`src/rtl/main_ram_arbiter.sv`:
```
// ============================================================================
// Module      : main_ram_arbiter
// Description : Arbitrates a loader port, a ROM read port and a BSRAM
//               read/write port onto one SDRAM command interface using a
//               req/ack handshake. Only one transaction is in flight at a time.
//               Optional build macro MAIN_RAM_ARB_RR_EN selects round-robin
//               arbitration between ROM and BSRAM (fixed priority otherwise).
// Revision    : 1.0 - initial release
// ============================================================================
`default_nettype none

module main_ram_arbiter #(
  parameter int BUSY_TIMEOUT = 3
) (
  input  logic        clk,
  input  logic        reset,
  input  logic        load_done,
  // loader port (write only)
  input  logic        ld_req,
  input  logic [24:0] ld_addr,
  input  logic [15:0] ld_data,
  output logic        ld_ack,
  // ROM port (read only)
  input  logic        rom_req,
  input  logic [23:0] rom_addr,
  input  logic        rom_word,
  output logic        rom_ack,
  output logic [15:0] rom_q,
  // BSRAM port (read/write, byte wide)
  input  logic        bs_req,
  input  logic        bs_we,
  input  logic [19:0] bs_addr,
  input  logic [7:0]  bs_d,
  output logic        bs_ack,
  output logic [7:0]  bs_q,
  // SDRAM controller side
  output logic [24:0] ram_addr,
  output logic        ram_rd,
  output logic        ram_wr,
  output logic        ram_word,
  output logic [15:0] ram_din,
  input  logic [15:0] ram_dout,
  input  logic        ram_busy
);

  // Counter wide enough to count BUSY_TIMEOUT cycles spent in WAIT_HI.
  localparam int CNT_W = (BUSY_TIMEOUT > 1) ? $clog2(BUSY_TIMEOUT) : 1;
  localparam logic [CNT_W-1:0] CNT_LAST = CNT_W'(BUSY_TIMEOUT - 1);

  typedef enum logic [2:0] {
    ST_IDLE    = 3'd0,
    ST_ISSUE   = 3'd1,
    ST_WAIT_HI = 3'd2,
    ST_WAIT_LO = 3'd3,
    ST_ACK     = 3'd4
  } state_t;

  typedef enum logic [1:0] {
    SEL_NONE = 2'd0,
    SEL_LD   = 2'd1,
    SEL_ROM  = 2'd2,
    SEL_BS   = 2'd3
  } sel_t;

  state_t            state_q, state_d;
  sel_t              sel_q, sel_d;
  logic              we_q, we_d;
  logic [24:0]       ram_addr_q, ram_addr_d;
  logic              ram_word_q, ram_word_d;
  logic [15:0]       ram_din_q, ram_din_d;
  logic [CNT_W-1:0]  cnt_q, cnt_d;
  logic [15:0]       rom_q_q, rom_q_d;
  logic [7:0]        bs_q_q, bs_q_d;

  // Eligibility: load_done splits service between the loader and the
  // ROM/BSRAM pair; it is only consulted while idle.
  logic ld_ok, rom_ok, bs_ok, bs_wins;
  sel_t grant;

  assign ld_ok  = ~load_done & ld_req;
  assign rom_ok = load_done & rom_req;
  assign bs_ok  = load_done & bs_req;

`ifdef MAIN_RAM_ARB_RR_EN
  // rr_rom_first_q=1 means ROM wins the next ROM/BSRAM tie. The pointer
  // only moves when a tie is actually resolved, so the winner of one tie
  // loses the next one.
  logic rr_rom_first_q, rr_rom_first_d;

  assign bs_wins = bs_ok & (~rom_ok | ~rr_rom_first_q);
`else
  assign bs_wins = bs_ok;
`endif

  // Winner selection among eligible requesters.
  always_comb begin
    grant = SEL_NONE;
    if (ld_ok)        grant = SEL_LD;
    else if (bs_wins) grant = SEL_BS;
    else if (rom_ok)  grant = SEL_ROM;
  end

  // Next-state logic and field latching for the command sequencer.
  always_comb begin
    state_d    = state_q;
    sel_d      = sel_q;
    we_d       = we_q;
    ram_addr_d = ram_addr_q;
    ram_word_d = ram_word_q;
    ram_din_d  = ram_din_q;
    cnt_d      = cnt_q;
    rom_q_d    = rom_q_q;
    bs_q_d     = bs_q_q;
`ifdef MAIN_RAM_ARB_RR_EN
    rr_rom_first_d = rr_rom_first_q;
`endif

    case (state_q)
      ST_IDLE: begin
        if (grant != SEL_NONE) begin
          sel_d   = grant;
          state_d = ST_ISSUE;
          case (grant)
            SEL_LD: begin
              ram_addr_d = ld_addr;
              ram_word_d = 1'b1;
              ram_din_d  = ld_data;
              we_d       = 1'b1;
            end
            SEL_ROM: begin
              ram_addr_d = {1'b0, rom_addr};
              ram_word_d = rom_word;
              we_d       = 1'b0;
            end
            default: begin
              // BSRAM lives in the upper region of SDRAM; the byte is
              // replicated on both lanes so either lane can be written.
              ram_addr_d = {5'b10000, bs_addr};
              ram_word_d = 1'b0;
              ram_din_d  = {bs_d, bs_d};
              we_d       = bs_we;
            end
          endcase
`ifdef MAIN_RAM_ARB_RR_EN
          if (rom_ok && bs_ok) begin
            rr_rom_first_d = (grant == SEL_BS);
          end
`endif
        end
      end

      ST_ISSUE: begin
        cnt_d   = '0;
        state_d = ST_WAIT_HI;
      end

      // Wait for the controller to acknowledge the command via busy; if it
      // never rises, treat the command as already complete.
      ST_WAIT_HI: begin
        if (ram_busy) begin
          state_d = ST_WAIT_LO;
        end else if (cnt_q == CNT_LAST) begin
          state_d = ST_ACK;
        end else begin
          cnt_d = cnt_q + CNT_W'(1);
        end
      end

      ST_WAIT_LO: begin
        if (!ram_busy) state_d = ST_ACK;
      end

      ST_ACK: begin
        state_d = ST_IDLE;
        if (!we_q) begin
          if (sel_q == SEL_ROM) rom_q_d = ram_dout;
          if (sel_q == SEL_BS)  bs_q_d  = ram_dout[7:0];
        end
      end

      default: state_d = ST_IDLE;
    endcase
  end

  // State and datapath registers; reset abandons any in-flight command.
  always_ff @(posedge clk) begin
    if (reset) begin
      state_q    <= ST_IDLE;
      sel_q      <= SEL_NONE;
      we_q       <= 1'b0;
      ram_addr_q <= '0;
      ram_word_q <= 1'b1;
      ram_din_q  <= '0;
      cnt_q      <= '0;
      rom_q_q    <= '0;
      bs_q_q     <= '0;
    end else begin
      state_q    <= state_d;
      sel_q      <= sel_d;
      we_q       <= we_d;
      ram_addr_q <= ram_addr_d;
      ram_word_q <= ram_word_d;
      ram_din_q  <= ram_din_d;
      cnt_q      <= cnt_d;
      rom_q_q    <= rom_q_d;
      bs_q_q     <= bs_q_d;
    end
  end

`ifdef MAIN_RAM_ARB_RR_EN
  // Round-robin pointer; after reset BSRAM wins the first tie.
  always_ff @(posedge clk) begin
    if (reset) rr_rom_first_q <= 1'b0;
    else       rr_rom_first_q <= rr_rom_first_d;
  end
`endif

  // Strobes decode directly from the state register so they are single
  // cycle and forced low by reset on the same edge as the state.
  assign ram_rd   = (state_q == ST_ISSUE) & ~we_q;
  assign ram_wr   = (state_q == ST_ISSUE) &  we_q;
  assign ld_ack   = (state_q == ST_ACK) & (sel_q == SEL_LD);
  assign rom_ack  = (state_q == ST_ACK) & (sel_q == SEL_ROM);
  assign bs_ack   = (state_q == ST_ACK) & (sel_q == SEL_BS);

  assign ram_addr = ram_addr_q;
  assign ram_word = ram_word_q;
  assign ram_din  = ram_din_q;
  assign rom_q    = rom_q_q;
  assign bs_q     = bs_q_q;

endmodule

`default_nettype wire

```
`config.mk`:
```
export PLATFORM = ihp-sg13g2
export DESIGN_NAME = main_ram_arbiter
export DESIGN_NICKNAME = d
export VERILOG_FILES = /design/src/rtl/main_ram_arbiter.sv
export SDC_FILE = /design/constraint.sdc
export NUM_CORES = 1
export LEC_CHECK = 0
export BUFFER_PORTS_ARGS = -buffer_cell sg13g2_buf_2
export CAP_MARGIN = 20
export CORE_ASPECT_RATIO = 0.9
export CORE_UTILIZATION = 25
export CTS_BUF_LIST = sg13g2_buf_8
export DETAILED_ROUTE_END_ITERATION = 6
export HOLD_SLACK_MARGIN = 0.05
export PLACE_DENSITY = 0.49
export SYNTH_ARGS = -nofsm -noshare
export SYNTH_HDL_FRONTEND = slang
export SYNTH_SLANG_ARGS = --single-unit
```
`constraint.sdc`:
```
create_clock -name clk -period 1.3 [get_ports clk]
set_input_delay 0.065 -clock clk [delete_from_list [all_inputs] [get_ports clk]]
set_output_delay 0.065 -clock clk [all_outputs]
set_load 0.01 [all_outputs]
```
==> results of run 1 <==
cells by family after synthesis:
family                 synth area share [%]
other                                0.0996
buffers and inverters                  5.38
multiplexers                           3.99
AND/OR/NAND/NOR                        32.9
flip-flops                             49.8
AO/OA/AOI/OAI                          7.85
routing by layer:
layer / vias up / share of wire, %
Metal5: - / 0
Metal3: 50 / 43
Metal4: 0 / 1.0
Metal1: 2198 / -
Metal2: 1905 / 56
critical path, cell delays in order, from the launching register on:
cell	delay, ps
dfrbpq_1	180
buf_1	120
buf_1	150
inv_1	90
nand2_1	110
nor3_1	140
buf_2	130
path summary, 6_finish.rpt:
check,endpoint,startpoint,slack [ps]
setup reg to reg,ram_addr[6],state_q[0],140
hold reg to reg,ram_addr[24],ram_addr[24],290
setup / recovery,ram_wr,state_q[1],100
hold / removal,state_q[0],ram_busy,80
area by class of cell:
cell class                 instances  share of cell area, %
timing repair buffer             265                   24.2
multi-input combinational        338                   31.3
clock inverter                     6                  0.314
sequential                        74                   34.8
clock buffer                      17                   3.85
inverter                           6                  0.314
tie                               74                   5.16
power groups by stage:
stage	combinational, mW	clock (mW)	sequential, mW
finish	1.04	1.60	3.49
global route	1.17	1.74	3.51
CTS	1.05	1.65	3.49
detailed placement	1.02	0	3.52
global placement	1.02	0	3.51
floorplan	0.509	0	3.53
sequential cells by signal, indices dropped and copies added (netlist names):
| name | count |
|---|---|
| rom_q | 16 |
| ram_addr | 25 |
| cnt_q | 2 |
| ram_word | 1 |
| we_q | 1 |
| bs_q | 8 |
| ram_din | 16 |
| state_q | 3 |
| sel_q | 2 |
through the flow:
step	util, %	hold slack, ps	setup slack [ps]	instance area (um2)
after CTS	36.5	61.1	79.1	10400
after floorplan	-	164	240	7810
after detailed placement	34.0	236	117	9690
after global placement	34.0	233	102	9690
after global routing	36.5	52.5	25.5	10400
final	36.5	76.9	95.1	10400
cell usage in the layout (no fill, tap or decap), types with 2 or more instances in the layout:
cell type	instances
buf_2	196
dfrbpq_1	74
tiehi	74
nand2_1	64
nor2_1	63
buf_1	47
nor3_1	46
nand3_1	43
buf_8	22
a21oi_1	21
and4_1	20
dlygate4sd3_1	17
mux2_1	16
inv_1	12
a21oi_2	12
nand2_2	10
o21ai_1	9
a221oi_1	6
nor2b_1	5
and2_1	5
nand2b_1	4
a21o_1	3
nor4_1	2
nand3b_1	2
or3_1	2
or2_1	2
what timing repair did:
item	4_1_cts	5_1_grt
endpoints found under the setup margin	0	0
hold endpoints to repair	24	0
hold buffers	17	0
setup buffers	0	0
==> summary.txt, run 1 <==
Total gr overflow - 0
Post-route insts no fill - 780
Die ar. - 42300 um2
Area leader, netlist - dfrbpq_1
Cell area after synthesis - 7280 um2
Final Cycle Share - 92.7%
Wire length on Metal3 - 8820 um
Hold Crit Class - primary input to register
Setup violators final - 0
Via-to-Cell Ratio - 5.32
Via count - 4153
CTS tree - built
Max-slew headroom - 89.5%
Sequential-to-total area share from yosys stat - 49.8%
Startpoint types - register
Dpl cells - 740
Max-fanout violation count - 1
Die H - 197 um
Most used routing layer - Metal2
Arr. time, crit path - 1140 ps
Clock share of power - 26.1%
Area grow syn2layout - 42.8%
Number of synthesized register bits - 74
DPL Wire Length - 17500 um
Crit path time final - 1200 ps
Grt Metal3 use - 10.4%
Metal4 WL - 211 um
Yosys top cell area share - 49.8%
Post-synth top flop - dfrbpq_1
Tapcell Cnt - 0
Wirelength per Cell - 26.6 um
Largest net degree at the start of global routing - 17
Initial Util - 25.6%
Core Area - 28500 um2
Mapped Cells - 459
YS warnings - 1
First-pass GRT wire length - 31200 um
CTS sink cnt - 74
Sequential cell area - 3630 um2
Worst-case reg-to-reg path depth - 6
Sw frac - 20.9%
Worst-skew pair later-pin latency - 230 ps
Rows - 42
Setup tns final - 0 ps
Clock Path Buffers - 2
Static leakage - 1180 nW
I/O Pins - 189
Input/output buffers - 188
Fin nets - 894
Final Hold Vio Count - 0
RSZ-0062 raised after global routing - false
Initial DRC count - 173
Number of antenna violations at the first check in global routing - 0
DRC - 0
Top post-synthesis cells by area - dfrbpq_1 (50%), nand2_1 (6.4%), nor2_1 (6.3%)
Tot Pwr - 6.13 mW
# diodes - 0
Pwr Density - 589 nW/um2
Clk_skew - 3.97 ps
Most common library cells after synthesis - dfrbpq_1 (74), nand2_1 (64), nor2_1 (63), nor3_1 (46), nand3_1 (43)
Combinational share of power - 17.0%
Syn_area_per_cell - 15.9 um2
Violated checks - fanout limit
Netlist cell types - 29
Peak VDD IR - 19.6 mV
Routed WL - 20700 um
Clock-pin slew on the worst setup and hold paths - 30 ps
Max cap viols - 0
Sequential power share - 56.9%
WHS Path Cells - 3
Clock Tree Root - buf_8
Detail Route Antenna Nets - 0
Fmax - 830 MHz
TritonCTS Buffers - 17
CP Class - register to output pin
Global-route usage over all layers - 6.53%
Vias in the first global route - 4509
Detailed Routing Iterations Pass 1 - 4
Crit. End Element - output pin
Area of the multi-input gates - 3260 um2
Routability cong. - 0.532
Metal4 GRT Util - 0.0717%
Outcome - finished with violations
Max Fanout on Critical Path - 7
WP data required - 1240 ps
Die extent in x - 215 um
Metal2 WL - 11700 um
Int Pwr - 4.85 mW
Pin slew with the least headroom to its limit - 262 ps
Fraction of layout cells with a size suffix above 1 - 31.0%
Post-CTS Resized - 0
Switching pwr - 1.28 mW
Pins Over Slew Limit - 0
Most numerous cell in the Yosys netlist - dfrbpq_1
FILL cells - 1877
Htree depth - 4
Metal2 Use GR - 16.1%
(Power assumes the default switching activity.)
==> inputs of run 2 (changes only) <==
--- a/config.mk
+++ b/config.mk
@@ -13,6 +13,7 @@
 export DETAILED_ROUTE_END_ITERATION = 6
 export HOLD_SLACK_MARGIN = 0.05
 export PLACE_DENSITY = 0.49
+export REMOVE_ABC_BUFFERS = 1
 export SYNTH_ARGS = -nofsm -noshare
 export SYNTH_HDL_FRONTEND = slang
 export SYNTH_SLANG_ARGS = --single-unit
==> constraint.sdc (replaced) <==
create_clock -name clk -period 1.35 [get_ports clk]
set_input_delay 0.0675 -clock clk [delete_from_list [all_inputs] [get_ports clk]]
set_output_delay 0.0675 -clock clk [all_outputs]
set_load 0.01 [all_outputs]
==> summary.txt, run 2 (synthesis gave the netlist of run 1 again) <==
Outcome - finished with violations
Violated checks - fanout limit
Input/output buffers - 188
Final Cycle Share - 88.3%
Routability cong. - 0.591
Fin nets - 898
Max-slew headroom - 85.2%
Worst-skew pair later-pin latency - 230 ps
Die extent in x - 215 um
DRC - 0
Post-CTS Resized - 0
Fraction of layout cells with a size suffix above 1 - 30.2%
Uppermost layer routed - Metal4
Setup tns final - 0 ps
Static leakage - 1180 nW
Pins Over Slew Limit - 0
Area grow syn2layout - 42.6%
Post-Route Utilization - 36.5%
CTS tree - built
Total gr overflow - 0
Wirelength per Cell - 25.9 um
Setup violators final - 0
First-pass GRT wire length - 30400 um
Core Area - 28500 um2
Detailed Routing Iterations Pass 1 - 4
CP max-delay cell - or3_1
Hold_buf cts - 18
Dpl cells - 743
Clock Tree Root - buf_8
Worst R2R Start - state_q[1]
Crit path cell chain - or3_1 > a21oi_2 > buf_8 > buf_1 > and4_1 > nor3_1
Crit path largest cell delay - 230 ps
Max-fanout violation count - 1
Fmax - 839 MHz
Largest net degree at the start of global routing - 17
Hold Crit Endpoint - ram_addr[23]
Commonest non-fill, non-tap cell in the layout - buf_2
Die ar. - 42300 um2
Max FFs per register - 25
Clock-pin slew on the worst setup and hold paths - 30 ps
Worst-case reg-to-reg path depth - 6
Metal2 WL - 10300 um
Initial Util - 25.6%
Pwr Density - 568 nW/um2
# diodes - 0
RSZ-0062 raised after global routing - false
Wire length on Metal3 - 9790 um
CP Class - register to register
I/O Pins - 189
Routed WL - 20300 um
Reg-to-reg slack, setup - 160 ps
Hold Crit Start - ld_addr[23]
Pin slew with the least headroom to its limit - 370 ps
Peak VDD IR - 6.56 mV
Post-route insts no fill - 784
Tapcell Cnt - 0
Vias in the first global route - 4433
Initial DRC count - 144
Crit. End Element - register
Hold Crit Class - primary input to register
Final Hold Vio Count - 0
TritonCTS Buffers - 17
Max Fanout on Critical Path - 8
Via count - 4095
Die H - 197 um
DPL Wire Length - 16800 um
Postcts setup bufs - 0
Htree depth - 4
Global-route usage over all layers - 6.40%
Number of antenna violations at the first check in global routing - 0
Startpoint types - register
R2R Path End - ram_addr[12]
CTS sink cnt - 74
Clk_skew - 2.54 ps
WHS Path Cells - 3
Smallest setup slack after layout - 158 ps
Rows - 42
WP data required - 1460 ps
Clock Path Buffers - 2
Commonest non-fill, non-tap cells in the layout - buf_2 (194), dfrbpq_1 (74), tiehi (74), nand2_1 (64), nor2_1 (63)
Arr. time, crit path - 1300 ps
DP Worst Slack - 164 ps
Via-to-Cell Ratio - 5.22
Metal4 WL - 220 um
Max cap viols - 0
Crit path time final - 1190 ps
Detail Route Antenna Nets - 0
[run 2: final cells by class]
type | count | area, um2
Sequential cell | 74 | 3630
Fill cell | 1889 | 18100
Tie cell | 74 | 537
Multi-Input combinational cell | 338 | 3260
Timing Repair Buffer | 269 | 2500
Inverter | 6 | 32.7
Clock buffer | 17 | 401
Clock inverter | 6 | 32.7
[run 2: worst max path at each step]
stage	from	end	slack [ps]	cells after the start
floorplan	ld_req	ram_din[0]	-240	4
global placement	rom_req	ram_addr[13]	170	6
detailed placement	load_done	ram_addr[7]	160	7
CTS	state_q[1]	ram_addr[12]	150	6
global route	state_q[1]	ram_addr[2]	70	6
finish	state_q[1]	ram_addr[12]	160	6
[run 2: where the power goes]
part / total (mW) / switching, mW / internal (mW)
combinational: 1.00 / 0.528 / 0.474
sequential: 3.36 / 0.0945 / 3.27
clock: 1.54 / 0.608 / 0.928
[run 2: worst max-delay path, delay by kind of cell, from the launching register on]
| kind | cells | cell delay, ps |
|---|---|---|
| AOI/OAI and AO/OA | 1 | 140 |
| DFF | 1 | 210 |
| buffers and inverters | 2 | 260 |
| and+or+nand+nor | 3 | 450 |
[run 2: per-stage QoR]
| step | power (mW) | hold WS [ps] | area [um2] |
|---|---|---|---|
| detailed placement | 4.38 | 239 | 9660 |
| CTS | 5.98 | 70.8 | 10400 |
| global placement | 4.36 | 235 | 9660 |
| floorplan | 3.83 | 117 | 7460 |
| global route | 6.20 | 80.1 | 10400 |
| finish | 5.90 | 86.8 | 10400 |
[run 2: routing by layer]
layer   vias to the layer above  GRT usage, %
Metal1                     2210             -
Metal4                        0             0
Metal2                     1841          14.7
Metal3                       44          11.2
Metal5                        -             0
==> inputs of run 3 (changes only) <==
==> constraint.sdc (replaced) <==
create_clock -name clk -period 1.5 [get_ports clk]
set_input_delay 0.075 -clock clk [delete_from_list [all_inputs] [get_ports clk]]
set_output_delay 0.075 -clock clk [all_outputs]
set_load 0.01 [all_outputs]
==> summary.txt, run 3 (synthesis gave the netlist of run 1 again) <==
Metal4 GRT Util - 0%
Critical path's most frequent cell - buf_1
Via count - 4084
Commonest non-fill, non-tap cells in the layout - buf_2 (193), dfrbpq_1 (74), tiehi (74), nand2_1 (64), nor2_1 (63)
Number of antenna violations at the first check in global routing - 0
First-pass GRT wire length - 30800 um
Final Hold Vio Count - 0
Fmax - 816 MHz
Postcts setup bufs - 0
Routed WL - 20400 um
Max cap viols - 0
Core Area - 28500 um2
Final Cycle Share - 81.7%
Pins Over Slew Limit - 0
Tapcell Cnt - 0
Detail Route Antenna Nets - 0
Outcome - finished with violations
Crit path depth - 6
Worst-skew pair later-pin latency - 230 ps
Crit path cell chain - or3_1 > a21oi_2 > buf_1 > buf_1 > and4_1 > nor3_1
CTS tree - built
Initial DRC count - 144
Die ar. - 42300 um2
Crit. End Element - register
CTS sink cnt - 74
Global-route usage over all layers - 6.42%
Die extent in x - 215 um
Placed instance area - 9610 um2
Fraction of layout cells with a size suffix above 1 - 30.4%
CP Launch Point - state_q[1]
CP max-delay cell - or3_1
Max-slew headroom - 83.2%
Metal2 Use GR - 14.8%
Hold_buf cts - 18
R2R Path End - ram_addr[13]
Worst R2R Start - state_q[1]
WP data required - 1600 ps
Most used routing layer - Metal2
Crit path capture - ram_addr[13]
Post-CTS Resized - 0
Peak VDD IR - 11.3 mV
Initial Util - 25.6%
Clk_skew - 2.89 ps
Clock Path Buffers - 2
Max FFs per register - 25
CP Class - register to register
Detailed Routing Iterations Pass 1 - 4
Vias in the first global route - 4509
WP buf/inv - 2
Tot Pwr - 5.30 mW
Startpoint types - register
TritonCTS Buffers - 17
DRC - 0
Wirelength per Cell - 26.2 um
Clock Tree Root - buf_8
Rows - 42
Reg-to-reg slack, setup - 270 ps
WHS Path Cells - 3
RSZ-0062 raised after global routing - false
Fin nets - 891
Routability cong. - 0.596
Max Fanout on Critical Path - 8
Crit path largest cell delay - 240 ps
Via-to-Cell Ratio - 5.26
Family with the most delay on the worst path - simple AND/OR/NAND/NOR gates
# diodes - 0
Post-route cell area - 10300 um2
Max-fanout violation count - 1
Crit path time final - 1230 ps
Area grow syn2layout - 41.9%
Grt Metal3 use - 11.2%
Worst-case reg-to-reg path depth - 6
Total gr overflow - 0
Htree depth - 4
Hold Crit Class - primary input to register
Pwr Density - 512 nW/um2
Input/output buffers - 188
Setup violators final - 0
Die H - 197 um
DPL Wire Length - 16900 um
Commonest non-fill, non-tap cell in the layout - buf_2
Arr. time, crit path - 1330 ps
Static leakage - 1180 nW
I/O Pins - 189
Clock-pin slew on the worst setup and hold paths - 30 ps
Pin slew with the least headroom to its limit - 420 ps
Largest net degree at the start of global routing - 17
Violated checks - fanout limit
run 3: cell count changes in the layout (fill, tap and decap cells not counted), sizes merged:
cell / change
buf: -7
run 3: per-layer routing:
layer   part of all wire, %  up-vias  routed length (um)
Metal1                    -     2204                   -
Metal2                   52     1838               10500
Metal3                   47       42                9630
Metal4                  1.0        0                 214
Metal5                    0        -                   0
run 3: layout make-up:
class,count,area (um2)
fillers,1902,18200
flip-flops and latches,74,3630
multi-input cells,338,3260
repair buffers,262,2450
tie cells,74,537
clock buffers,17,401
clock inverters,6,32.7
inverters,6,32.7
run 3: power breakdown:
part / switching [mW] / internal (mW)
Sequential: 0.0843 / 2.94
Combinational: 0.474 / 0.414
Clock: 0.546 / 0.835
Total: 1.10 / 4.19
run 3: worst min-delay path by stage:
| stage | startpoint | end | slack, ps |
|---|---|---|---|
| finish | ld_addr[20] | ram_addr[20] | 100 |
| global route | ld_addr[20] | ram_addr[20] | 100 |
| CTS | ld_addr[20] | ram_addr[20] | 80 |
| detailed placement | ram_dout[12] | rom_q[12] | 250 |
| global placement | ram_dout[11] | rom_q[11] | 250 |
| floorplan | reset | rom_q[0] | 120 |
run 3: worst register-to-register path, stage delays in order (launching register included):
cell	delay [ps]
dfrbpq_1	220
or3_1	240
a21oi_2	100
buf_1	150
buf_1	190
and4_1	170
nor3_1	40
run 3: stage by stage:
stage / cells / util (%) / setup TNS, ps / worst slack [ps] / hold WS [ps]
3_5_place_dp: 736 / 33.7 / 0 / 267 / 247
4_1_cts: 777 / 36.3 / 0 / 254 / 75.3
5_1_grt: 777 / 36.3 / 0 / 176 / 98.0
2_1_floorplan: 492 / - / -3350 / -102 / 125
3_3_place_gp: 736 / 33.7 / 0 / 262 / 245
6_report: 777 / 36.3 / 0 / 274 / 103
